The PDK used here is IHP SG13G2 with a modified .lib file: the timing, capacitance and power values were changed, while the .lef, .gds and wire RC files are unchanged. All results below are for the modified .lib, and differ from what the original PDK gives.

===== config.mk =====
export PLATFORM = ihp-sg13g2
export DESIGN_NAME = bus_master_port
export DESIGN_NICKNAME = d
export VERILOG_FILES = /design/src/rtl/bus_master_port.sv
export SDC_FILE = /design/constraint.sdc
export NUM_CORES = 1
export LEC_CHECK = 0
export ABC_AREA = 1
export BUFFER_PORTS_ARGS = -buffer_cell sg13g2_buf_2
export CORE_ASPECT_RATIO = 0.6
export CORE_MARGIN = 35
export CORE_UTILIZATION = 55
export CTS_CLUSTER_SIZE = 8
export DETAILED_ROUTE_END_ITERATION = 12
export GPL_ROUTABILITY_DRIVEN = 0
export LIB_FILES = /design/modified/sg13g2_stdcell_typ_1p20V_25C.lib
export PLACE_DENSITY = 0.81
export SYNTH_ARGS = -nofsm -noshare
export SYNTH_HDL_FRONTEND = slang
export SYNTH_SLANG_ARGS = --single-unit

===== constraint.sdc =====
create_clock -name clk -period 1.2 [get_ports clk]
set_input_delay 0.12 -clock clk [delete_from_list [all_inputs] [get_ports clk]]
set_output_delay 0.12 -clock clk [all_outputs]
set_load 0.05 [all_outputs]

===== src/rtl/bus_master_port.sv =====
// bus_master_port: the initiator side of the 4-entry register peripheral bus.
// Host commands are queued in a small FIFO. The port then requests the shared
// bus from the arbiter, issues one single-cycle write or read strobe per
// command, and returns read data over a response channel.
//
// Handshake semantics (both host channels): a transfer happens on the rising
// clk edge where valid && ready are both 1. A valid source holds its payload
// stable and keeps valid high until that edge. ready may change freely and
// never depends combinationally on valid.
//
// Bus side: wr_en/rd_en/addr/wdata are decoded only from registered state, so
// there is no combinational path from cmd_* or rsp_ready to the bus.
module bus_master_port #(
  parameter int FIFO_DEPTH = 4,
  parameter int ADDR_W     = 2,
  parameter int DATA_W     = 4
) (
  input  logic              clk,
  input  logic              rst,
  // host command channel
  input  logic              cmd_valid,
  output logic              cmd_ready,
  input  logic              cmd_we,
  input  logic [ADDR_W-1:0] cmd_addr,
  input  logic [DATA_W-1:0] cmd_wdata,
  // host response channel
  output logic              rsp_valid,
  input  logic              rsp_ready,
  output logic [DATA_W-1:0] rsp_rdata,
  output logic [ADDR_W-1:0] rsp_addr,
  // arbiter
  output logic              bus_req,
  input  logic              bus_gnt,
  // peripheral bus
  output logic              wr_en,
  output logic              rd_en,
  output logic [ADDR_W-1:0] addr,
  output logic [DATA_W-1:0] wdata,
  input  logic [DATA_W-1:0] rdata,
  // debug: current FSM state (0 IDLE, 1 REQ, 2 ISSUE, 3 CAPTURE, 4 RESP)
  output logic [2:0]        dbg_state
);

  localparam int PTR_W   = (FIFO_DEPTH > 1) ? $clog2(FIFO_DEPTH) : 1;
  localparam int CNT_W   = $clog2(FIFO_DEPTH + 1);
  localparam int ENTRY_W = 1 + ADDR_W + DATA_W;

  typedef enum logic [2:0] {
    S_IDLE    = 3'd0,
    S_REQ     = 3'd1,
    S_ISSUE   = 3'd2,
    S_CAPTURE = 3'd3,
    S_RESP    = 3'd4
  } state_t;

  state_t state, next_state;

  // ---------------------------------------------------------------------------
  // Command FIFO: entry = {we, addr, wdata}
  // ---------------------------------------------------------------------------
  logic [ENTRY_W-1:0] mem [FIFO_DEPTH];
  logic [PTR_W-1:0]   wr_ptr;
  logic [PTR_W-1:0]   rd_ptr;
  logic [CNT_W-1:0]   count;
  logic [CNT_W-1:0]   count_next;
  logic               full;
  logic               empty;
  logic               push;
  logic               pop;

  logic [ENTRY_W-1:0] head;
  logic               head_we;
  logic [ADDR_W-1:0]  head_addr;
  logic [DATA_W-1:0]  head_wdata;

  // Address of the read being issued, kept for the response.
  logic [ADDR_W-1:0]  rd_addr_q;

  assign full      = (count == CNT_W'(FIFO_DEPTH));
  assign empty     = (count == '0);
  assign cmd_ready = !full;

  // A full FIFO refuses the push even in the cycle that pops it.
  assign push = cmd_valid && !full;
  // ISSUE is only ever entered with a valid head, so the pop is unconditional.
  assign pop  = (state == S_ISSUE);

  assign count_next = count + CNT_W'(push) - CNT_W'(pop);

  assign head       = mem[rd_ptr];
  assign head_we    = head[ENTRY_W-1];
  assign head_addr  = head[DATA_W +: ADDR_W];
  assign head_wdata = head[DATA_W-1:0];

  // FIFO storage; contents need no reset because count gates every read.
  always_ff @(posedge clk) begin
    if (push) begin
      mem[wr_ptr] <= {cmd_we, cmd_addr, cmd_wdata};
    end
  end

  // FIFO pointers and occupancy; pointers wrap naturally (power-of-2 depth).
  always_ff @(posedge clk or posedge rst) begin
    if (rst) begin
      wr_ptr <= '0;
      rd_ptr <= '0;
      count  <= '0;
    end else begin
      if (push) wr_ptr <= wr_ptr + PTR_W'(1);
      if (pop)  rd_ptr <= rd_ptr + PTR_W'(1);
      count <= count_next;
    end
  end

  // ---------------------------------------------------------------------------
  // FSM
  // ---------------------------------------------------------------------------

  // State register.
  always_ff @(posedge clk or posedge rst) begin
    if (rst) state <= S_IDLE;
    else     state <= next_state;
  end

  // Next-state logic. bus_gnt matters only in REQ and at the end of a write
  // ISSUE; the arbiter never revokes a grant while bus_req is high.
  always_comb begin
    next_state = state;
    case (state)
      S_IDLE:    if (!empty) next_state = S_REQ;
      S_REQ:     if (bus_gnt) next_state = S_ISSUE;
      S_ISSUE: begin
        if (!head_we)                            next_state = S_CAPTURE;
        else if ((count_next != '0) && bus_gnt)  next_state = S_ISSUE;
        else                                     next_state = S_IDLE;
      end
      S_CAPTURE: next_state = S_RESP;
      S_RESP:    if (rsp_ready) next_state = S_IDLE;
      default:   next_state = S_IDLE;
    endcase
  end

  // Output decode: bus strobes and address/data only during ISSUE, else 0.
  always_comb begin
    wr_en = 1'b0;
    rd_en = 1'b0;
    addr  = '0;
    wdata = '0;
    if (state == S_ISSUE) begin
      wr_en = head_we;
      rd_en = !head_we;
      addr  = head_addr;
      wdata = head_wdata;
    end
  end

  assign dbg_state = state;

  // bus_req is a flop that follows the upcoming state: high in REQ/ISSUE/CAPTURE.
  always_ff @(posedge clk or posedge rst) begin
    if (rst) begin
      bus_req <= 1'b0;
    end else begin
      bus_req <= (next_state == S_REQ) || (next_state == S_ISSUE) ||
                 (next_state == S_CAPTURE);
    end
  end

  // Remember the read address at ISSUE so the response can report it.
  always_ff @(posedge clk or posedge rst) begin
    if (rst) begin
      rd_addr_q <= '0;
    end else if ((state == S_ISSUE) && !head_we) begin
      rd_addr_q <= head_addr;
    end
  end

  // Response register: capture peripheral data at the end of CAPTURE and hold
  // it until the host takes it.
  always_ff @(posedge clk or posedge rst) begin
    if (rst) begin
      rsp_valid <= 1'b0;
      rsp_rdata <= '0;
      rsp_addr  <= '0;
    end else if (state == S_CAPTURE) begin
      rsp_valid <= 1'b1;
      rsp_rdata <= rdata;
      rsp_addr  <= rd_addr_q;
    end else if ((state == S_RESP) && rsp_ready) begin
      rsp_valid <= 1'b0;
    end
  end

endmodule

===== ihp-sg13g2_excerpts/config.mk =====
# From ihp-sg13g2/config.mk (excerpt)
# The design's config.mk overrides what is set with ?=.
export DONT_USE_CELLS += \
sg13g2_lgcp_1 \
sg13g2_sighold \
sg13g2_slgcp_1 \
sg13g2_dfrbp_2
export CORE_MARGIN ?= 17.5
export PLACE_DENSITY ?= 0.65
export MIN_ROUTING_LAYER    ?= Metal2
export MAX_ROUTING_LAYER    ?= Metal5

===== ihp-sg13g2_excerpts/tech.lef =====
# From ihp-sg13g2/lef/sg13g2_tech.lef (excerpt)
LAYER Metal1
  TYPE ROUTING ;
  DIRECTION HORIZONTAL ;
  PITCH 0.42 ;
  WIDTH 0.16 ;
END Metal1
LAYER Metal2
  TYPE ROUTING ;
  DIRECTION VERTICAL ;
  PITCH 0.48 ;
  WIDTH 0.20 ;
END Metal2
LAYER Metal3
  TYPE ROUTING ;
  DIRECTION HORIZONTAL ;
  PITCH 0.42 ;
  WIDTH 0.20 ;
END Metal3
LAYER Metal4
  TYPE ROUTING ;
  DIRECTION VERTICAL ;
  PITCH 0.48 ;
  WIDTH 0.20 ;
END Metal4
LAYER Metal5
  TYPE ROUTING ;
  DIRECTION HORIZONTAL ;
  PITCH 0.42 ;
  WIDTH 0.20 ;
END Metal5
# From ihp-sg13g2/lef/sg13g2_stdcell.lef (excerpt)
SITE CoreSite
  CLASS CORE ;
  SIZE 0.48 BY 3.78 ;
END CoreSite

===== ihp-sg13g2_excerpts/setRC.tcl =====
# From ihp-sg13g2/setRC.tcl (excerpt)
# Resistance in kohm and capacitance in pF, per um of wire. Final timing uses extracted values instead.
set_layer_rc -layer Metal2 -resistance 2.53519E-03 -capacitance 1.69121E-04
set_layer_rc -layer Metal3 -resistance 1.54329E-03 -capacitance 1.82832E-04
set_layer_rc -layer Metal4 -resistance 6.31424E-04 -capacitance 1.66454E-04
set_layer_rc -layer Metal5 -resistance 6.84051E-04 -capacitance 8.57431E-05
set_wire_rc -signal -resistance 2.07259E-03 -capacitance 1.73072E-04
set_wire_rc -clock -resistance 2.48603E-03 -capacitance 1.44812E-04

===== ihp-sg13g2_excerpts/modified/cells.lib =====
/* modified .lib: these are not the original PDK's values */
/* Excerpt of the modified library that the flow read. Cells: for some kinds of gate, the type with
   the most instances after synthesis of run 1. It also covers part of the worst setup path after
   synthesis of run 1. Some of that path's arcs have their delay table, with only the index points
   near the path's slews and loads. The other tables are samples, cut to their first index points.
   Everything else is left out. */
/* /design/modified/sg13g2_stdcell_typ_1p20V_25C.lib (modified) */
library (sg13g2_stdcell_typ_1p20V_25C) {
  delay_model : table_lookup;
  capacitive_load_unit (1,pf);
  leakage_power_unit : "1pW";
  time_unit : "1ns";
  voltage_unit : "1V";
  nom_voltage : 1.2;
  power_lut_template (POWER_7x7ds1) {
    variable_1 : input_transition_time;
    variable_2 : total_output_net_capacitance;
  }
  lu_table_template (TIMING_DELAY_7x7ds1) {
    variable_1 : input_net_transition;
    variable_2 : total_output_net_capacitance;
  }
  power_lut_template (passive_POWER_7x1ds1) {
    variable_1 : input_transition_time;
  }
  cell (sg13g2_a21o_1) {
    area : 12.7008;
    cell_leakage_power : 164.628;
    pin (X) {
      direction : "output";
      function : "((A1*A2)+B1)";
      max_capacitance : 0.3;
      timing () {
        related_pin : "A1";
        timing_sense : positive_unate;
        timing_type : combinational;
        cell_rise (TIMING_DELAY_7x7ds1) {
          index_1 ("0.0186, 0.0966, 0.174");
          index_2 ("0.001, 0.0234");
          values ( \
            "0.0912686, 0.17115", \
            "0.131807, 0.211829", \
            "0.160536, 0.241827" \
          );
        }
      }
    }
    pin (A1) {
      direction : "input";
      capacitance : 0.00317957;
      rise_capacitance : 0.00317068;
      fall_capacitance : 0.00318847;
    }
    pin (A2) {
      direction : "input";
      capacitance : 0.00328459;
      rise_capacitance : 0.00333613;
      fall_capacitance : 0.00323304;
    }
    pin (B1) {
      direction : "input";
      capacitance : 0.00307901;
      rise_capacitance : 0.00315427;
      fall_capacitance : 0.00300375;
    }
  }
  cell (sg13g2_buf_4) {
    area : 14.5152;
    cell_leakage_power : 597.117;
    pin (X) {
      direction : "output";
      function : "A";
      max_capacitance : 1.2;
      timing () {
        related_pin : "A";
        timing_sense : positive_unate;
        timing_type : combinational;
        cell_rise (TIMING_DELAY_7x7ds1) {
          index_1 ("0.0186, 0.0966, 0.174");
          index_2 ("0.001, 0.0936, 0.156");
          values ( \
            "0.0573988, 0.118642, 0.1543", \
            "0.0911752, 0.153377, 0.188849", \
            "0.115076, 0.179281, 0.214616" \
          );
        }
      }
    }
    pin (A) {
      direction : "input";
      capacitance : 0.00329491;
      rise_capacitance : 0.00343469;
      fall_capacitance : 0.00315515;
    }
  }
  cell (sg13g2_dfrbpq_1) {
    area : 48.9888;
    cell_leakage_power : 847.457;
    pin (Q) {
      direction : "output";
      function : "IQ";
      max_capacitance : 0.3;
      timing () {
        related_pin : "CLK";
        timing_sense : non_unate;
        timing_type : rising_edge;
        cell_fall (TIMING_DELAY_7x7ds1) {
          index_1 ("0.0186, 0.0966");
          index_2 ("0.001, 0.0234, 0.039");
          values ( \
            "0.171256, 0.232121, 0.270541", \
            "0.213002, 0.274007, 0.312579" \
          );
        }
      }
    }
    pin (CLK) {
      direction : "input";
      capacitance : 0.00368367;
      rise_capacitance : 0.00394924;
      fall_capacitance : 0.00337385;
      internal_power () {
        rise_power (passive_POWER_7x1ds1) {
          index_1 ("0.0186, 0.0966");
          values ( \
            "0.00729089, 0.00703593" \
          );
        }
      }
    }
    pin (D) {
      direction : "input";
      capacitance : 0.00188809;
      rise_capacitance : 0.00187467;
      fall_capacitance : 0.00190153;
    }
    pin (RESET_B) {
      direction : "input";
      capacitance : 0.00676526;
      rise_capacitance : 0.00677846;
      fall_capacitance : 0.00675425;
    }
    ff (IQ,IQN) {
      clear : "RESET_B'";
      clocked_on : "CLK";
      next_state : "D";
    }
  }
  cell (sg13g2_inv_1) {
    area : 5.4432;
    cell_leakage_power : 105.845;
    pin (Y) {
      direction : "output";
      function : "!(A)";
      max_capacitance : 0.3;
    }
    pin (A) {
      direction : "input";
      capacitance : 0.0029248;
      rise_capacitance : 0.00297758;
      fall_capacitance : 0.00287202;
    }
  }
  cell (sg13g2_inv_2) {
    area : 7.2576;
    pin (Y) {
      direction : "output";
      function : "!(A)";
      max_capacitance : 0.6;
      timing () {
        related_pin : "A";
        timing_sense : negative_unate;
        timing_type : combinational;
        cell_rise (TIMING_DELAY_7x7ds1) {
          index_1 ("0.0186, 0.0966");
          index_2 ("0.001, 0.0468, 0.078");
          values ( \
            "0.0160936, 0.0758719, 0.114794", \
            "0.0302971, 0.114044, 0.154527" \
          );
        }
      }
    }
    pin (A) {
      direction : "input";
      capacitance : 0.00578838;
      rise_capacitance : 0.00589193;
      fall_capacitance : 0.00568482;
    }
  }
  cell (sg13g2_mux2_1) {
    area : 18.144;
    cell_leakage_power : 253.729;
    pin (X) {
      direction : "output";
      function : "(!S*A0)+(S*A1)";
      max_capacitance : 0.3;
      timing () {
        related_pin : "A0";
        timing_sense : positive_unate;
        timing_type : combinational;
        cell_rise (TIMING_DELAY_7x7ds1) {
          index_1 ("0.0186, 0.0966, 0.174");
          index_2 ("0.001, 0.0234");
          values ( \
            "0.0458799, 0.0868911", \
            "0.0665036, 0.107708", \
            "0.0805379, 0.122261" \
          );
        }
      }
    }
    pin (A0) {
      direction : "input";
      capacitance : 0.00330885;
      rise_capacitance : 0.00335938;
      fall_capacitance : 0.00325832;
    }
    pin (A1) {
      direction : "input";
      capacitance : 0.00343269;
      rise_capacitance : 0.00348301;
      fall_capacitance : 0.00338236;
    }
    pin (S) {
      direction : "input";
      capacitance : 0.00600987;
      rise_capacitance : 0.00606494;
      fall_capacitance : 0.0059548;
    }
  }
  cell (sg13g2_nand2_1) {
    area : 7.2576;
    cell_leakage_power : 158.429;
    pin (Y) {
      direction : "output";
      function : "!(A*B)";
      max_capacitance : 0.3;
      timing () {
        related_pin : "A";
        timing_sense : negative_unate;
        timing_type : combinational;
        cell_rise (TIMING_DELAY_7x7ds1) {
          index_1 ("0.0186, 0.0966");
          index_2 ("0.001, 0.0234");
          values ( \
            "0.0147667, 0.0564592", \
            "0.0284086, 0.0841834" \
          );
        }
      }
      internal_power () {
        related_pin : "B";
        rise_power (POWER_7x7ds1) {
          index_1 ("0.0186, 0.0966");
          index_2 ("0.001, 0.0234");
          values ( \
            "0.00149616, 0.00160932", \
            "0.00137915, 0.00150491" \
          );
        }
      }
    }
    pin (A) {
      direction : "input";
      capacitance : 0.00337654;
      rise_capacitance : 0.00342534;
      fall_capacitance : 0.00332774;
    }
    pin (B) {
      direction : "input";
      capacitance : 0.0034844;
      rise_capacitance : 0.00362236;
      fall_capacitance : 0.00334643;
    }
  }
  cell (sg13g2_nand2_2) {
    area : 10.8864;
    pin (Y) {
      direction : "output";
      function : "!(A*B)";
      max_capacitance : 0.6;
      timing () {
        related_pin : "B";
        timing_sense : negative_unate;
        timing_type : combinational;
        cell_fall (TIMING_DELAY_7x7ds1) {
          index_1 ("0.0186, 0.0966, 0.174");
          index_2 ("0.001, 0.0468, 0.078");
          values ( \
            "0.0218009, 0.0865703, 0.12979", \
            "0.0372811, 0.110599, 0.154285", \
            "0.0459721, 0.131107, 0.176771" \
          );
        }
      }
    }
    pin (A) {
      direction : "input";
      capacitance : 0.0065422;
      rise_capacitance : 0.00665054;
      fall_capacitance : 0.00643387;
    }
    pin (B) {
      direction : "input";
      capacitance : 0.00668436;
      rise_capacitance : 0.0069642;
      fall_capacitance : 0.00640452;
    }
  }
  cell (sg13g2_nor2_1) {
    area : 7.2576;
    cell_leakage_power : 87.8989;
    pin (Y) {
      direction : "output";
      function : "!(A+B)";
      max_capacitance : 0.3;
      timing () {
        related_pin : "A";
        timing_sense : negative_unate;
        timing_type : combinational;
        cell_rise (TIMING_DELAY_7x7ds1) {
          index_1 ("0.0186, 0.0966");
          index_2 ("0.001, 0.0234");
          values ( \
            "0.039431, 0.162542", \
            "0.061674, 0.191798" \
          );
        }
      }
    }
    pin (A) {
      direction : "input";
      capacitance : 0.00370963;
      rise_capacitance : 0.00367486;
      fall_capacitance : 0.0037444;
    }
    pin (B) {
      direction : "input";
      capacitance : 0.00356125;
      rise_capacitance : 0.00365118;
      fall_capacitance : 0.00347131;
    }
  }
  cell (sg13g2_o21ai_1) {
    area : 9.072;
    cell_leakage_power : 192.493;
    pin (Y) {
      direction : "output";
      function : "!((A1+A2)*B1)";
      max_capacitance : 0.3;
      timing () {
        related_pin : "A1";
        timing_sense : negative_unate;
        timing_type : combinational;
        cell_rise (TIMING_DELAY_7x7ds1) {
          index_1 ("0.0186, 0.0966, 0.174");
          index_2 ("0.001, 0.0234");
          values ( \
            "0.0755309, 0.252699", \
            "0.107744, 0.289316", \
            "0.128689, 0.320654" \
          );
        }
      }
      internal_power () {
        related_pin : "B1";
        rise_power (POWER_7x7ds1) {
          index_1 ("0.0186, 0.0966, 0.174");
          index_2 ("0.001, 0.0234, 0.039");
          values ( \
            "0.00105295, 0.00137225, 0.00136751", \
            "0.00095759, 0.0012255, 0.00124973", \
            "0.00104978, 0.00113556, 0.00122034" \
          );
        }
      }
    }
    pin (A1) {
      direction : "input";
      capacitance : 0.0034727;
      rise_capacitance : 0.00356811;
      fall_capacitance : 0.00337729;
    }
    pin (A2) {
      direction : "input";
      capacitance : 0.00344082;
      rise_capacitance : 0.00363337;
      fall_capacitance : 0.00324827;
    }
    pin (B1) {
      direction : "input";
      capacitance : 0.00330592;
      rise_capacitance : 0.00339861;
      fall_capacitance : 0.00321323;
    }
  }
  cell (sg13g2_tiehi) {
    area : 7.2576;
    cell_leakage_power : 125.423;
    pin (L_HI) {
      direction : "output";
      function : "1";
    }
  }
  cell (sg13g2_xnor2_1) {
    area : 14.5152;
    cell_leakage_power : 286.307;
    pin (Y) {
      direction : "output";
      function : "!(A^B)";
      max_capacitance : 0.3;
      timing () {
        related_pin : "A";
        timing_sense : non_unate;
        timing_type : combinational;
        cell_rise (TIMING_DELAY_7x7ds1) {
          index_1 ("0.0186, 0.0966, 0.174");
          index_2 ("0.001, 0.0234, 0.039");
          values ( \
            "0.041885, 0.14354, 0.212787", \
            "0.0630921, 0.168309, 0.237837", \
            "0.0762663, 0.189703, 0.259831" \
          );
        }
      }
    }
    pin (A) {
      direction : "input";
      capacitance : 0.00579044;
      rise_capacitance : 0.00582463;
      fall_capacitance : 0.00575626;
    }
    pin (B) {
      direction : "input";
      capacitance : 0.00524096;
      rise_capacitance : 0.0052629;
      fall_capacitance : 0.00521902;
    }
  }
}

The following results are with the modified .lib, not the original.
# After elaboration in Yosys (flattened, before gate mapping)
# Memory sizes are Yosys's and may differ from the RTL's.
# Index checks and enable logic that the tools add are counted.
[totals]
register_bits = 20
mem_bits_rw = 28
in_bits = 16
out_inout_bits = 20
elab_cells = 48
mem_count = 1
[op_classes]
add_sub_neg = 4
eq_ne = 8
mux = 14
n_reduce_logical = 12
[mem_list]
columns = ["name", "words", "word_bits", "rd", "rd_clocked_by_memory_dff", "write_ports", "line", "text"]
rows = [
  ["mem", 4, 7, 1, 0, 1, "61", "logic [ENTRY_W-1:0] mem [FIFO_DEPTH];"],
]
[op_table]
columns = ["cell", "count"]
rows = [
  ["$pmux 3 s5", 1],
  ["$eq 3x2->1 const B", 4],
  ["$mux 3", 3],
  ["$eq 3x1->1 const B", 2],
  ["$eq 3x3->1 const B", 2],
  ["$logic_not 3->1", 2],
  ["$mux 1", 6],
  ["$mux 2", 3],
  ["$add 2x1->2 const B", 2],
  ["$logic_and 1x1->1", 4],
  ["$mux 4", 1],
  ["$add 3x1->3", 1],
  ["$reduce_bool 3->1", 1],
  ["$sub 3x1->3", 1],
  ["$logic_not 1->1", 2],
  ["$logic_or 1x1->1", 2],
  ["$reduce_bool 2->1", 1],
]

# Logic depth before layout (Yosys ltp)
# Gate-level depths: netlist of run 1.
[logic_depth]
depth_word = 13
depth_mapped = 15
ltp_nobuf = 14

# Least setup slack after synthesis of run 1
# Ideal clock, no wire load.
[synth_path]
kind = "register to register"
from = "register count[0]"
to = "register bus_req"
setup_ns = 0.134
arrival_time_ns = 0.949
t_required_ns = 1.066
path_slack_ns = 0.117
stages_incl_launch_ff = 15
n_path_buf = 0
period_less_slack_ns = 1.083
cell_sequence = "dfrbpq_1 -> inv_4 -> nand3_1 -> nand2_2 -> nand2_2 -> nand2_2 -> nand2_2 -> inv_2 -> nand2_2 -> nand2_1 -> nand2_2 -> nand2_2 -> nand2_2 -> nand2_2 -> nand3_1"
[synth_between]
elab_chain_cells = 13
word_cells_on_any_way = 17
classes_between = "2 x add/sub; 4 x eq/ne; 4 x mux; 7 x reduce/logical"
[synth_lines]
columns = ["item", "line", "text"]
rows = [
  ["start, declared", "64", "logic [CNT_W-1:0] count;"],
  ["start signal, assigned", "111", "count <= count_next;"],
  ["$eq 3x3->1 (*)", "79", "assign full = (count == CNT_W'(FIFO_DEPTH));"],
  ["$logic_not 1->1 (*)", "-", ""],
  ["named net cmd_ready", "22", "output logic cmd_ready,"],
  ["$logic_and 1x1->1 (*)", "84", "assign push = cmd_valid && !full;"],
  ["$add 3x1->3 (*)", "88", "assign count_next = count + CNT_W'(push) - CNT_W'(pop);"],
  ["$sub 3x1->3 (*)", "88", ""],
  ["$reduce_bool 3->1 (*)", "134", "else if ((count_next != '0) && bus_gnt) next_state = S_ISSUE;"],
  ["$logic_and 1x1->1 (*)", "134", ""],
  ["$mux 2 (*)", "134", ""],
  ["$mux 2 (*)", "133", "if (!head_we) next_state = S_CAPTURE;"],
  ["$pmux 3 s5 (*)", "129", "case (state)"],
  ["$eq 3x1->1 or $eq 3x2->1 (tied branches)", "164", "bus_req <= (next_state == S_REQ) || (next_state == S_ISSUE) ||"],
  ["$logic_or 1x1->1", "164", ""],
  ["$logic_or 1x1->1 (*)", "164", ""],
  ["end signal, assigned", "164", ""],
  ["end, declared", "32", "output logic bus_req,"],
]
# Mark *: on every way through the listed nets, which the timed path passes. The rest lies on a longest branch.
# A chain may end at the register's enable or synchronous reset.

# Worst setup path in the final report of run 1
[layout_path]
from = "register rd_ptr[0]"
to = "output addr[0]"
[layout_between]
elab_chain_cells = 2
[layout_lines]
columns = ["item", "line", "text"]
rows = [
  ["start, declared", "63", "logic [PTR_W-1:0] rd_ptr;"],
  ["start signal, assigned", "110", "if (pop) rd_ptr <= rd_ptr + PTR_W'(1);"],
  ["$mem_v2 4x7", "-", ""],
  ["$mux 2", "149", "if (state == S_ISSUE) begin"],
  ["end, declared", "37", "output logic [ADDR_W-1:0] addr,"],
]
# No other way between the ends.

# The excerpt's cells in the synthesized netlist of run 1
[synth_cell_usage]
columns = ["cell_type", "count", "total_area_um2"]
rows = [
  ["o21ai_1", 52, 471.7],
  ["nand2_1", 49, 355.6],
  ["dfrbpq_1", 48, 2351.5],
  ["inv_1", 37, 201.4],
  ["nand2_2", 11, 119.8],
  ["buf_4", 7, 101.6],
  ["mux2_1", 4, 72.6],
  ["xnor2_1", 4, 58.1],
  ["a21o_1", 4, 50.8],
  ["inv_2", 4, 29.0],
  ["nor2_1", 2, 14.5],
  ["tiehi", 1, 7.3],
  ["other types (8)", 42, 399.2],
  ["all cells", 265, 4233.0],
]

# Cell delays on the worst setup path before layout of run 1
# Ideal clock, no wire load.
[synth_path_start]
kind = "register to register"
launch_clock_arrival_ns = 0.0000
[synth_path_arcs]
columns = ["cell_type", "pins", "edge_in_out", "input_transition_ns", "load_cap_pF", "arc_delay_ns"]
rows = [
  ["dfrbpq_1", "CLK to Q", "rise to fall", 0.0000, 0.0234, 0.2221],
  ["inv_4", "A to Y", "fall to rise", 0.0874, 0.0073, 0.0321],
  ["nand3_1", "B to Y", "rise to fall", 0.0249, 0.0598, 0.2656],
  ["nand2_2", "A to Y", "fall to rise", 0.3242, 0.0306, 0.1032],
  ["nand2_2", "A to Y", "rise to fall", 0.0838, 0.0128, 0.0492],
  ["nand2_2", "A to Y", "fall to rise", 0.0392, 0.0139, 0.0298],
  ["nand2_2", "A to Y", "rise to fall", 0.0278, 0.0090, 0.0314],
  ["inv_2", "A to Y", "fall to rise", 0.0264, 0.0104, 0.0303],
  ["nand2_2", "B to Y", "rise to fall", 0.0269, 0.0066, 0.0316],
  ["nand2_1", "A to Y", "fall to rise", 0.0220, 0.0066, 0.0260],
  ["nand2_2", "A to Y", "rise to fall", 0.0280, 0.0064, 0.0276],
  ["nand2_2", "A to Y", "fall to rise", 0.0217, 0.0096, 0.0220],
  ["nand2_2", "A to Y", "rise to fall", 0.0254, 0.0064, 0.0271],
  ["nand2_2", "A to Y", "fall to rise", 0.0214, 0.0068, 0.0193],
  ["nand3_1", "A to Y", "rise to fall", 0.0182, 0.0019, 0.0320],
]
[synth_capture]
arrival_time_ns = 0.9493
t_required_ns = 1.0661
path_slack_ns = 0.1168

The following results are with the modified .lib, not the original.
==> results of run 1 <==
[worst min-delay path by stage]
stage	slack, ns	startpoint	end	cells past startpoint
2_1_floorplan	0.22	rsp_ready	dbg_state[2]$_DFF_PP0_	1
3_3_place_gp	0.27	rdata[1]	rsp_rdata[1]$_DFFE_PP0P_	2
3_5_place_dp	0.27	rdata[1]	rsp_rdata[1]$_DFFE_PP0P_	2
4_1_cts	0.07	rdata[1]	rsp_rdata[1]$_DFFE_PP0P_	2
5_1_grt	0.06	rdata[3]	rsp_rdata[3]$_DFFE_PP0P_	2
6_report	0.08	rdata[1]	rsp_rdata[1]$_DFFE_PP0P_	2
[metrics by stage]
step / instances / hold slack (ns) / setup WS [ns] / area, um2 / power [mW]
final: 345 / 0.0822 / 0.0464 / 4920 / 5.20
after CTS: 343 / 0.0744 / -0.00107 / 4880 / 5.16
after global placement: 334 / 0.267 / 0.236 / 4750 / 4.49
after detailed placement: 334 / 0.267 / 0.210 / 4750 / 4.56
after floorplan: 292 / 0.215 / 0.117 / 4430 / 4.03
after global routing: 345 / 0.0638 / -0.0102 / 4920 / 5.56
[registers in the layout (all words and copies together) (netlist names)]
signal / cells
bus_req: 1
rd_ptr: 2
mem: 28
wr_ptr: 2
count: 3
rsp_valid: 1
rsp_rdata: 4
dbg_state: 3
rd_addr_q: 2
rsp_addr: 2
[metal layers]
metal / share of wire / GRT usage
Metal4: 0.031 / 0
Metal5: 0 / 0
Metal2: 0.49 / 0.0915
Metal3: 0.48 / 0.0744
[worst max-delay path, cell delays in order (launching register included)]
cell and delay [ns]:
sg13g2_dfrbpq_2 0.22, sg13g2_inv_1 0.04, sg13g2_buf_2 0.10, sg13g2_o21ai_1 0.08, sg13g2_o21ai_1 0.19, sg13g2_nand2_1 0.07, sg13g2_inv_1 0.04, sg13g2_buf_4 0.10
[logic make-up (layout without fill, tap and decap cells)]
| logic type | after synthesis | count (layout) | share of synthesized area |
|---|---|---|---|
| buffers and inverters | 56 | 109 | 0.0973 |
| flip-flops | 48 | 48 | 0.556 |
| multiplexers | 4 | 4 | 0.0171 |
| AND/OR/NAND/NOR | 95 | 95 | 0.188 |
| AO/OA/AOI/OAI | 56 | 56 | 0.123 |
| other | 1 | 28 | 0.00171 |
| XOR/XNOR | 5 | 5 | 0.0171 |
[cell type report]
type | count | area (um2)
Sequential cell | 48 | 2360
Fill cell | 357 | 2320
Multi-Input combinational cell | 160 | 1460
Timing Repair Buffer | 54 | 488
Inverter | 46 | 285
Tie cell | 28 | 203
Clock buffer | 9 | 131
[placed cells by master, fill, tap and decap left out]
cell type	instances
sg13g2_tiehi	28
sg13g2_buf_2	37
sg13g2_inv_4	5
sg13g2_xor2_1	1
sg13g2_xnor2_1	4
sg13g2_nand2_1	49
sg13g2_inv_2	4
sg13g2_nand4_1	1
sg13g2_nand2_2	11
sg13g2_dfrbpq_2	2
sg13g2_o21ai_1	52
sg13g2_nand2b_1	9
sg13g2_nand3_1	22
sg13g2_mux2_1	4
sg13g2_inv_1	37
sg13g2_buf_1	13
sg13g2_buf_4	13
sg13g2_nor2_1	2
sg13g2_a21o_1	4
sg13g2_nand3b_1	1
sg13g2_dfrbpq_1	46
[timing repair]
item,in CTS,in global routing
pin swaps,0,3
gates resized for setup,2,8
endpoints found under the setup margin,2,7
setup buffers,0,2
cloned,0,0
[power breakdown]
group,internal (mW),switching [mW]
logic,0.614,1.56
clock network,0.186,0.384
registers,2.12,0.339
==> metrics.log, run 1 <==
INFO  metric per_cell_via_count_in_the_routed_design = between 5 and 6
INFO  metric drt-metal2-wl = 3.85 mm
INFO  metric diodes = 0
INFO  metric via_count = ~1.9k
INFO  metric worstHoldPathType = in -> reg
INFO  metric number_of_max_fanout_violations_in_the_final_report = 0
INFO  metric cts.sinks = 48
INFO  metric yosys.area.top_type = sg13g2_dfrbpq_1
INFO  metric synth.area.top_cells = sg13g2_dfrbpq_1 (56%), sg13g2_o21ai_1 (11%), sg13g2_nand2_1 (8.4%)
INFO  metric drt-initial-drc-count = 51
INFO  metric dr_wl_metal4 = around 240 um
INFO  metric worstSetupPathType = reg -> out
INFO  metric synthesis.area_per_instance = 16.0 um2
INFO  metric total_nets_final = between 300 and 400
INFO  metric synth.cell_area = between 4000 and 5000 um2
INFO  metric h-tree-depth = 3
INFO  metric ant_nets = 0
INFO  metric io_pins = 36
INFO  metric synth.top_cells.by_count = sg13g2_o21ai_1 (52), sg13g2_nand2_1 (49), sg13g2_dfrbpq_1 (48), sg13g2_inv_1 (37), sg13g2_nand3_1 (22)
INFO  metric post_synth_num_cell_types = 20
INFO  metric total_iterations_of_the_first_detailed_routing_run = 4
INFO  metric cts_inserted_buffers = 9
INFO  metric hpwl = 6.11 mm
INFO  metric timing.final.setup_violations = 0
INFO  metric share_of_cells_above_drive_strength_1 = 0.209
INFO  metric worstSetupStartpoint = rd_ptr[0]$_DFFE_PP0P_
INFO  metric die-height = between 100 and 150 um
INFO  metric post-synth-top-area-fraction = 0.556
INFO  metric first_pass_grt_wire_length = roughly 12 mm
INFO  metric ctsRootBufferMaster = sg13g2_buf_4
INFO  metric p_leak = 345 nW
INFO  metric power_density = 1060 nW/um2
INFO  metric cp-endpoint = addr[0]
INFO  metric design.core.area = 7250 um2
INFO  metric timing_worst_slew_pin_value = 0.227 ns
INFO  metric dieArea = around 25000 um2
INFO  metric slew_headroom = 0.909
INFO  metric clock.fmax = 867 MHz
INFO  metric gr-total-overflow = 0
INFO  metric proportion_of_synthesized_chip_area_in_sequential_cells = 0.556
INFO  metric die_w = 183 um
INFO  metric synthMostInstantiatedCell = sg13g2_o21ai_1
INFO  metric grt_antenna_before_repair = 0
INFO  metric end_kind = output port
INFO  metric final-hold-violation-count = 0
INFO  metric wirelength = 7.84 mm
INFO  metric total_of_warnings_raised_by_yosys = 1
INFO  metric cts.clk_slew.worst_paths = 0.04 ns
INFO  metric worst_r2r_endpoint = bus_req$_DFF_PP0_
INFO  metric globalRouteTotalUtil = 0.0411
INFO  metric post_drt_wl_per_cell = 22.7 um
INFO  metric cts_tree = built
INFO  metric finalSetupTns = 0 ns
INFO  metric finalWorstPathRequiredPeriod = 1.15 ns
INFO  metric via_count_of_the_first_global_routing_pass = 1985
INFO  metric cts_hold_repair.buffers = 0
INFO  metric n_tap_cell = 0
INFO  metric worst_r2r_startpoint = dbg_state[0]$_DFF_PP0_
INFO  metric status = completed
INFO  metric timing.final.max_slew_violations = 0
INFO  metric post-route-period-util = 0.961
INFO  metric worst_setup_path_start_kind = register
INFO  metric syn2layout_area_growth = 16.3%
INFO  metric buffer_ports.inserted = 35
INFO  metric max-vdd-ir-drop = between 10000 and 15000 uV
INFO  metric number_of_register_bits_inferred_by_synthesis = 48
INFO  metric drc_errors = 0
INFO  metric initial_core_util = 0.584
INFO  metric worst-path-max-fanout = 8
INFO  metric pin_count_of_the_biggest_net_entering_global_routing = 9
INFO  metric cts-root-to-sink-buffers = 2
INFO  metric critical_path_required = 1.08 ns
INFO  metric max_cap_viol_count = 0
INFO  metric rows = 17
INFO  metric synth-main-ff-cell = sg13g2_dfrbpq_1
INFO  metric synth_cells = 265
INFO  metric worst-r2r-cell-count = 14
INFO  metric reg2reg_setup_slack = ~0.2 ns
INFO  metric metal3_wirelength = around 3.8 mm
INFO  metric arrival = 1.03 ns
INFO  metric clkLatencyLatePin = 0.18 ns
INFO  metric final_core_util = 0.679
INFO  metric finClkSkew = 0.00564 ns
Power figures use the tool's default switching activity.
==> run 2: changes to the inputs <==
--- a/config.mk
+++ b/config.mk
@@ -7,14 +7,16 @@
 export LEC_CHECK = 0
 export ABC_AREA = 1
 export BUFFER_PORTS_ARGS = -buffer_cell sg13g2_buf_2
+export CELL_PAD_IN_SITES_DETAIL_PLACEMENT = 1
+export CELL_PAD_IN_SITES_GLOBAL_PLACEMENT = 1
 export CORE_ASPECT_RATIO = 0.6
 export CORE_MARGIN = 35
-export CORE_UTILIZATION = 55
+export CORE_UTILIZATION = 45
 export CTS_CLUSTER_SIZE = 8
 export DETAILED_ROUTE_END_ITERATION = 12
 export GPL_ROUTABILITY_DRIVEN = 0
 export LIB_FILES = /design/modified/sg13g2_stdcell_typ_1p20V_25C.lib
-export PLACE_DENSITY = 0.81
+export PLACE_DENSITY = 0.83
 export SYNTH_ARGS = -nofsm -noshare
 export SYNTH_HDL_FRONTEND = slang
 export SYNTH_SLANG_ARGS = --single-unit
The following results are with the modified .lib, not the original.
==> run 2 against run 1 <==
  * First-iteration DRC count increased by 37%
  * Sequential power about the same
  * Sequential share of layout area decreased by 0.11 points
  * Via count increased by 0.32%
  * Largest cell class unchanged
  * Largest power group unchanged
==> metrics.log, run 2 (same netlist as run 1, synthesis figures left out) <==
INFO  metric largestRegisters = mem (28), rsp_rdata (4)
INFO  metric cts_tree = built
INFO  metric initial_core_util = 0.472
INFO  metric crit_path_cell_trace = buf_2 -> o21ai_1 -> inv_1 -> o21ai_1 -> a21o_1 -> inv_1 -> buf_2
INFO  metric via_count = 1892
INFO  metric worst_setup_path_start_kind = register
INFO  metric gr-total-overflow = 0
INFO  metric cts_hold_repair.buffers = 0
INFO  metric cts-root-to-sink-buffers = 2
INFO  metric worst_r2r_endpoint = mem[0][5]$_DFFE_PP_
INFO  metric wirelength = 8.65 mm
INFO  metric n_tap_cell = 0
INFO  metric first_pass_grt_wire_length = between 10 and 15 mm
INFO  metric via_count_of_the_first_global_routing_pass = 2043
INFO  metric timing.final.max_slew_violations = 0
INFO  metric drt-initial-drc-count = 70
INFO  metric finalHoldWorstSlack = 0.0827 ns
INFO  metric number_of_max_fanout_violations_in_the_final_report = 0
INFO  metric slew_headroom = 0.904
INFO  metric grtUsagemetal3 = 0.0715
INFO  metric reg2reg_setup_slack = approximately 0.16 ns
INFO  metric finalSetupTns = 0 ns
INFO  metric dieArea = between 20000 and 30000 um2
INFO  metric diodes = 0
INFO  metric max-vdd-ir-drop = 18500 uV
INFO  metric use_metal4 = 0
INFO  metric max_cap_viol_count = 0
INFO  metric fillers = around 620
INFO  metric buffer_ports.inserted = 35
INFO  metric globalRouteTotalUtil = 0.0401
INFO  metric per_cell_via_count_in_the_routed_design = 5.45
INFO  metric largest_register_ffs = 28
INFO  metric final_cell_mix = sg13g2_o21ai_1 (52), sg13g2_nand2_1 (49), sg13g2_dfrbpq_1 (46)
INFO  metric power_density = 1060 nW/um2
INFO  metric final-hold-violation-count = 0
INFO  metric worst_r2r_startpoint = count[0]$_DFF_PP0_
INFO  metric syn2layout_area_growth = 16.6%
INFO  metric total_iterations_of_the_first_detailed_routing_run = 4
INFO  metric cp_max_stage_delay = 0.26 ns
INFO  metric share_of_cells_above_drive_strength_1 = 0.210
INFO  metric pin_count_of_the_biggest_net_entering_global_routing = 9
INFO  metric p_leak = 493 nW
INFO  metric finClkSkew = roughly 0.0024 ns
INFO  metric arrival = 0.99 ns
INFO  metric cts.sinks = between 40 and 50
INFO  metric worst-r2r-cell-count = 7
INFO  metric post_drt_wl_per_cell = 24.9 um
INFO  metric critical_path_required = about 1.1 ns
INFO  metric timing.final.setup_violations = 0
INFO  metric clock.fmax = 902 MHz
INFO  metric grt_antenna_before_repair = 0
INFO  metric metal2_global_route_usage = 0.0908
INFO  metric ctsRootBufferMaster = sg13g2_buf_4
INFO  metric worstSetupPathType = reg -> out
INFO  metric h-tree-depth = 3
INFO  metric post-route-period-util = 0.924
INFO  metric timing.hold.worst.start = rdata[0]
INFO  metric end_kind = output port
INFO  metric die_w = roughly 200 um
INFO  metric drc_errors = 0
INFO  metric clkLatencyLatePin = around 0.18 ns
INFO  metric placed_area = 4740 um2
INFO  metric cp_slowest_cell = sg13g2_dfrbpq_2
INFO  metric setup_repair_after_global_routing_missed_its_margin = false
INFO  metric total_nets_final = 365
INFO  metric registers.top_by_ff_count = mem
INFO  metric critical_path.top_delay_family = buffers and inverters
INFO  metric cts_inserted_buffers = 9
INFO  metric final_core_util = 0.551
INFO  metric status = completed
INFO  metric finalWorstPathRequiredPeriod = 1.11 ns
INFO  metric cts.clk_slew.worst_paths = 0.04 ns
INFO  metric ant_nets = 0
INFO  metric hold-path-cell-count = 2
INFO  metric postLayoutCellArea = 4940 um2
INFO  metric total_power = 5.24 mW
INFO  metric worstHoldPathType = in -> reg
INFO  metric hpwl = just under 7 mm
INFO  metric design.core.area = 8960 um2
INFO  metric most_used_routing_layer_in_global_routing = Metal2
INFO  metric rows = 19
INFO  metric worst-path-max-fanout = 6
INFO  metric timing.hold.worst_endpoint = rsp_rdata[0]$_DFFE_PP0P_
INFO  metric io_pins = 36
INFO  metric layout_commonest_cell = sg13g2_o21ai_1
INFO  metric timing_worst_slew_pin_value = 0.242 ns
INFO  metric die-height = approximately 150 um
INFO  metric worstPathBufferInverterCount = 4
run 2: changes by cell type in the layout (fill, tap and decap cells not counted), sizes merged:
cell,before,now
buf,63,65
run 2: stage by stage:
step | setup slack [ns] | std cells
2_1_floorplan | 0.117 | 292
3_3_place_gp | 0.145 | 333
3_5_place_dp | 0.0883 | 333
4_1_cts | 0.0122 | 342
5_1_grt | 0.0119 | 347
6_report | 0.0910 | 347
run 2: routing by layer:
metal / wire [um] / up-vias
Metal1: - / 1014
Metal2: 4530 / 862
Metal4: 23 / 4
Metal5: 14 / -
Metal3: 4080 / 12
run 2: worst max path at each step:
stage | startpoint | end | slack (ns) | cells past startpoint
global route | rd_ptr[0]$_DFFE_PP0P_ | addr[1] | 0.01 | 8
CTS | rd_ptr[0]$_DFFE_PP0P_ | wdata[0] | 0.01 | 6
global placement | count[1]$_DFF_PP0_ | mem[3][6]$_DFFE_PP_ | 0.15 | 7
detailed placement | count[0]$_DFF_PP0_ | mem[3][0]$_DFFE_PP_ | 0.09 | 7
floorplan | count[0]$_DFF_PP0_ | bus_req$_DFF_PP0_ | 0.12 | 14
finish | rd_ptr[1]$_DFFE_PP0P_ | wdata[3] | 0.09 | 7
run 2: final cells by class:
class / instances / area, um2 / area share
tie cells: 28 / 203 / 0.0412
inverters: 46 / 287 / 0.0581
repair buffers: 56 / 497 / 0.101
clock buffers: 9 / 131 / 0.0265
multi-input cells: 160 / 1460 / 0.296
flip-flops and latches: 48 / 2360 / 0.477
run 2: timing repair:
action	4_1_cts	5_1_grt
resized for setup	3	5
endpoints found under the setup margin	6	10
setup buffers	0	5
run 2: where the power goes:
part | internal [mW] | total [mW] | switching (mW)
sequential | 2.11 | 2.44 | 0.323
clock | 0.186 | 0.578 | 0.391
combinational | 0.620 | 2.23 | 1.61
==> run 3: changes to the inputs <==
==> constraint.sdc (replaced) <==
create_clock -name clk -period 1.2 [get_ports clk]
set_input_delay 0.24 -clock clk [delete_from_list [all_inputs] [get_ports clk]]
set_output_delay 0.24 -clock clk [all_outputs]
set_load 0.05 [all_outputs]
The following results are with the modified .lib, not the original.
==> run 3 against run 2 <==
  * The flow now finishes with violations (negative setup slack)
  * Sequential share of layout area fell by 3.0 points
  * Routed wire length increased by 5.5%
  * Total power up 6.7%
  * Largest cell class unchanged
  * Largest power group is now combinational logic
  * Highest routed layer is now Metal4
==> metrics.log, run 3 (same netlist as run 1, synthesis figures left out) <==
INFO  metric status = finished with violations
INFO  metric failed_checks = negative setup slack
INFO  metric via_count_of_the_first_global_routing_pass = approximately 2.1k
INFO  metric drc_errors = 0
INFO  metric rows = 19
INFO  metric diodes = 0
INFO  metric layout_commonest_cell = sg13g2_o21ai_1
INFO  metric total_nets_final = 387
INFO  metric dieArea = roughly 28000 um2
INFO  metric io_pins = 36
INFO  metric placed_area = 4780 um2
INFO  metric post_drt_wl_per_cell = 24.7 um
INFO  metric cts.clk_slew.worst_paths = ~0.04 ns
INFO  metric worst_r2r_startpoint = rd_ptr[0]$_DFFE_PP0P_
INFO  metric cp_slowest_cell = sg13g2_dfrbpq_2
INFO  metric cp_max_stage_delay = 0.23 ns
INFO  metric total_iterations_of_the_first_detailed_routing_run = 4
INFO  metric slew_headroom = 0.914
INFO  metric cts_inserted_buffers = 9
INFO  metric design.core.area = 8960 um2
INFO  metric wirelength = between 9 and 10 mm
INFO  metric power_density = 1060 nW/um2
INFO  metric end_kind = register
INFO  metric die-height = 145 um
INFO  metric crit_path_cell_trace = inv_2 -> buf_8 -> o21ai_1 -> o21ai_1 -> buf_1 -> buf_1 -> buf_1 -> buf_1 -> buf_1 -> buf_1 -> buf_1 -> buf_2 -> nand2_2 -> o21ai_1
INFO  metric postLayoutCellArea = roughly 5300 um2
INFO  metric die_w = 195 um
INFO  metric number_of_max_fanout_violations_in_the_final_report = 0
INFO  metric worstSetupStartpoint = rd_ptr[0]$_DFFE_PP0P_
INFO  metric hpwl = between 6 and 7 mm
INFO  metric finClkSkew = 0.00315 ns
INFO  metric area_used_by_sequential_logic_in_the_layout = 2360 um2
INFO  metric ant_nets = 0
INFO  metric grt_antenna_before_repair = 0
INFO  metric n_tap_cell = 0
INFO  metric largest_register_ffs = 28
INFO  metric p_leak = ~450 nW
INFO  metric initial_core_util = 0.472
INFO  metric finalHoldWorstSlack = 0.203 ns
INFO  metric drt-initial-drc-count = ~100
INFO  metric largestRegisters = mem (28), rsp_rdata (4)
INFO  metric final_cell_mix = sg13g2_o21ai_1 (52), sg13g2_nand2_1 (46), sg13g2_dfrbpq_1 (45)
INFO  metric post-route-period-util = 1.09
INFO  metric cts-root-to-sink-buffers = 2
INFO  metric worst-path-max-fanout = 8
INFO  metric cts_hold_repair.buffers = 0
INFO  metric setup_repair_after_global_routing_missed_its_margin = true
INFO  metric syn2layout_area_growth = 24.6%
INFO  metric multiInputGateArea = 1470 um2
INFO  metric timing.hold.worst.start = rdata[1]
INFO  metric via_count = 1965
INFO  metric cts_tree = built
INFO  metric globalRouteTotalUtil = 0.0421
INFO  metric clock.fmax = 765 MHz
INFO  metric pin_count_of_the_biggest_net_entering_global_routing = 9
INFO  metric cts.sinks = 48
INFO  metric share_of_cells_above_drive_strength_1 = 0.238
INFO  metric gr-total-overflow = 0
INFO  metric arrival = 1.33 ns
INFO  metric critical_path_required = 1.22 ns
INFO  metric max_cap_viol_count = 0
INFO  metric worst_setup_path_start_kind = register
INFO  metric finalWorstPathRequiredPeriod = approximately 1.3 ns
INFO  metric first_pass_grt_wire_length = approximately 14 mm
INFO  metric clkLatencyLatePin = 0.18 ns
INFO  metric max-vdd-ir-drop = ~18000 uV
INFO  metric crit_top_cell = sg13g2_buf_1
INFO  metric final-hold-violation-count = 0
INFO  metric h-tree-depth = 3
INFO  metric per_cell_via_count_in_the_routed_design = roughly 5.3
INFO  metric worstPathBufferInverterCount = 10
INFO  metric worstHoldPathType = in -> reg
INFO  metric timing_worst_slew_pin_value = 0.215 ns
INFO  metric buffer_ports.inserted = 35
INFO  metric ctsRootBufferMaster = sg13g2_buf_4
INFO  metric post-route-worst-setup-slack = -0.108 ns
INFO  metric fillers = 616
INFO  metric timing.final.setup_violations = 6
INFO  metric registers.top_by_ff_count = mem
INFO  metric worstSetupPathType = reg -> reg
INFO  metric critical_path.top_delay_family = buffers and inverters
INFO  metric timing.final.max_slew_violations = 0
## run 3: cell count changes in the layout (fill, tap and decap cells not counted), sizes merged
cell  before  now
buf       65   87
## run 3: what timing repair did
action,CTS,global route
setup buffers,13,11
gates resized for setup,17,23
endpoints found under the setup margin,7,9
pin swaps,5,10
## run 3: layer usage
metal | track usage | vias up | routed length [um]
Metal1 | - | 1058 | -
Metal2 | 0.0985 | 885 | 4820
Metal3 | 0.0726 | 22 | 4170
Metal4 | 0 | 0 | 136
Metal5 | 0 | - | 0
## run 3: report_power, final
group	switching, mW	internal [mW]
Combinational	1.76	0.823
Clock	0.385	0.186
Sequential	0.324	2.12
Total	2.47	3.13
## run 3: path summary, 6_finish.rpt
path / endpoint / cells after the start / slack (ns)
worst min register to register: rsp_rdata[0]$_DFFE_PP0P_ / 1 / 0.30
min in group asynchronous: rsp_addr[0]$_DFFE_PP0P_ / 2 / 0.37
worst max register to register: rd_addr_q[0]$_DFFE_PP0P_ / 14 / -0.11
worst max-delay path: rd_addr_q[0]$_DFFE_PP0P_ / 14 / -0.11
worst min-delay path: rsp_rdata[1]$_DFFE_PP0P_ / 2 / 0.20
max in group asynchronous: rd_addr_q[0]$_DFFE_PP0P_ / 3 / 0.61
## run 3: cell type report
type	instances	area share
inverter	46	0.0571
multi-input combinational	160	0.279
timing repair buffer	78	0.153
tie	28	0.0385
sequential	48	0.447
clock buffer	9	0.0248
## run 3: metrics by stage
| stage | std cells | setup slack (ns) | power [mW] | util | setup TNS, ns |
|---|---|---|---|---|---|
| final | 369 | -0.108 | 5.59 | 0.588 | -0.220 |
| after global routing | 369 | -0.176 | 6.00 | 0.588 | -0.689 |
| after CTS | 359 | -0.0216 | 5.39 | 0.567 | -0.0288 |
| after detailed placement | 337 | 0.0570 | 4.64 | 0.534 | 0 |
| after global placement | 337 | 0.104 | 4.54 | 0.534 | 0 |
| after floorplan | 292 | 0.117 | 4.03 | - | 0 |
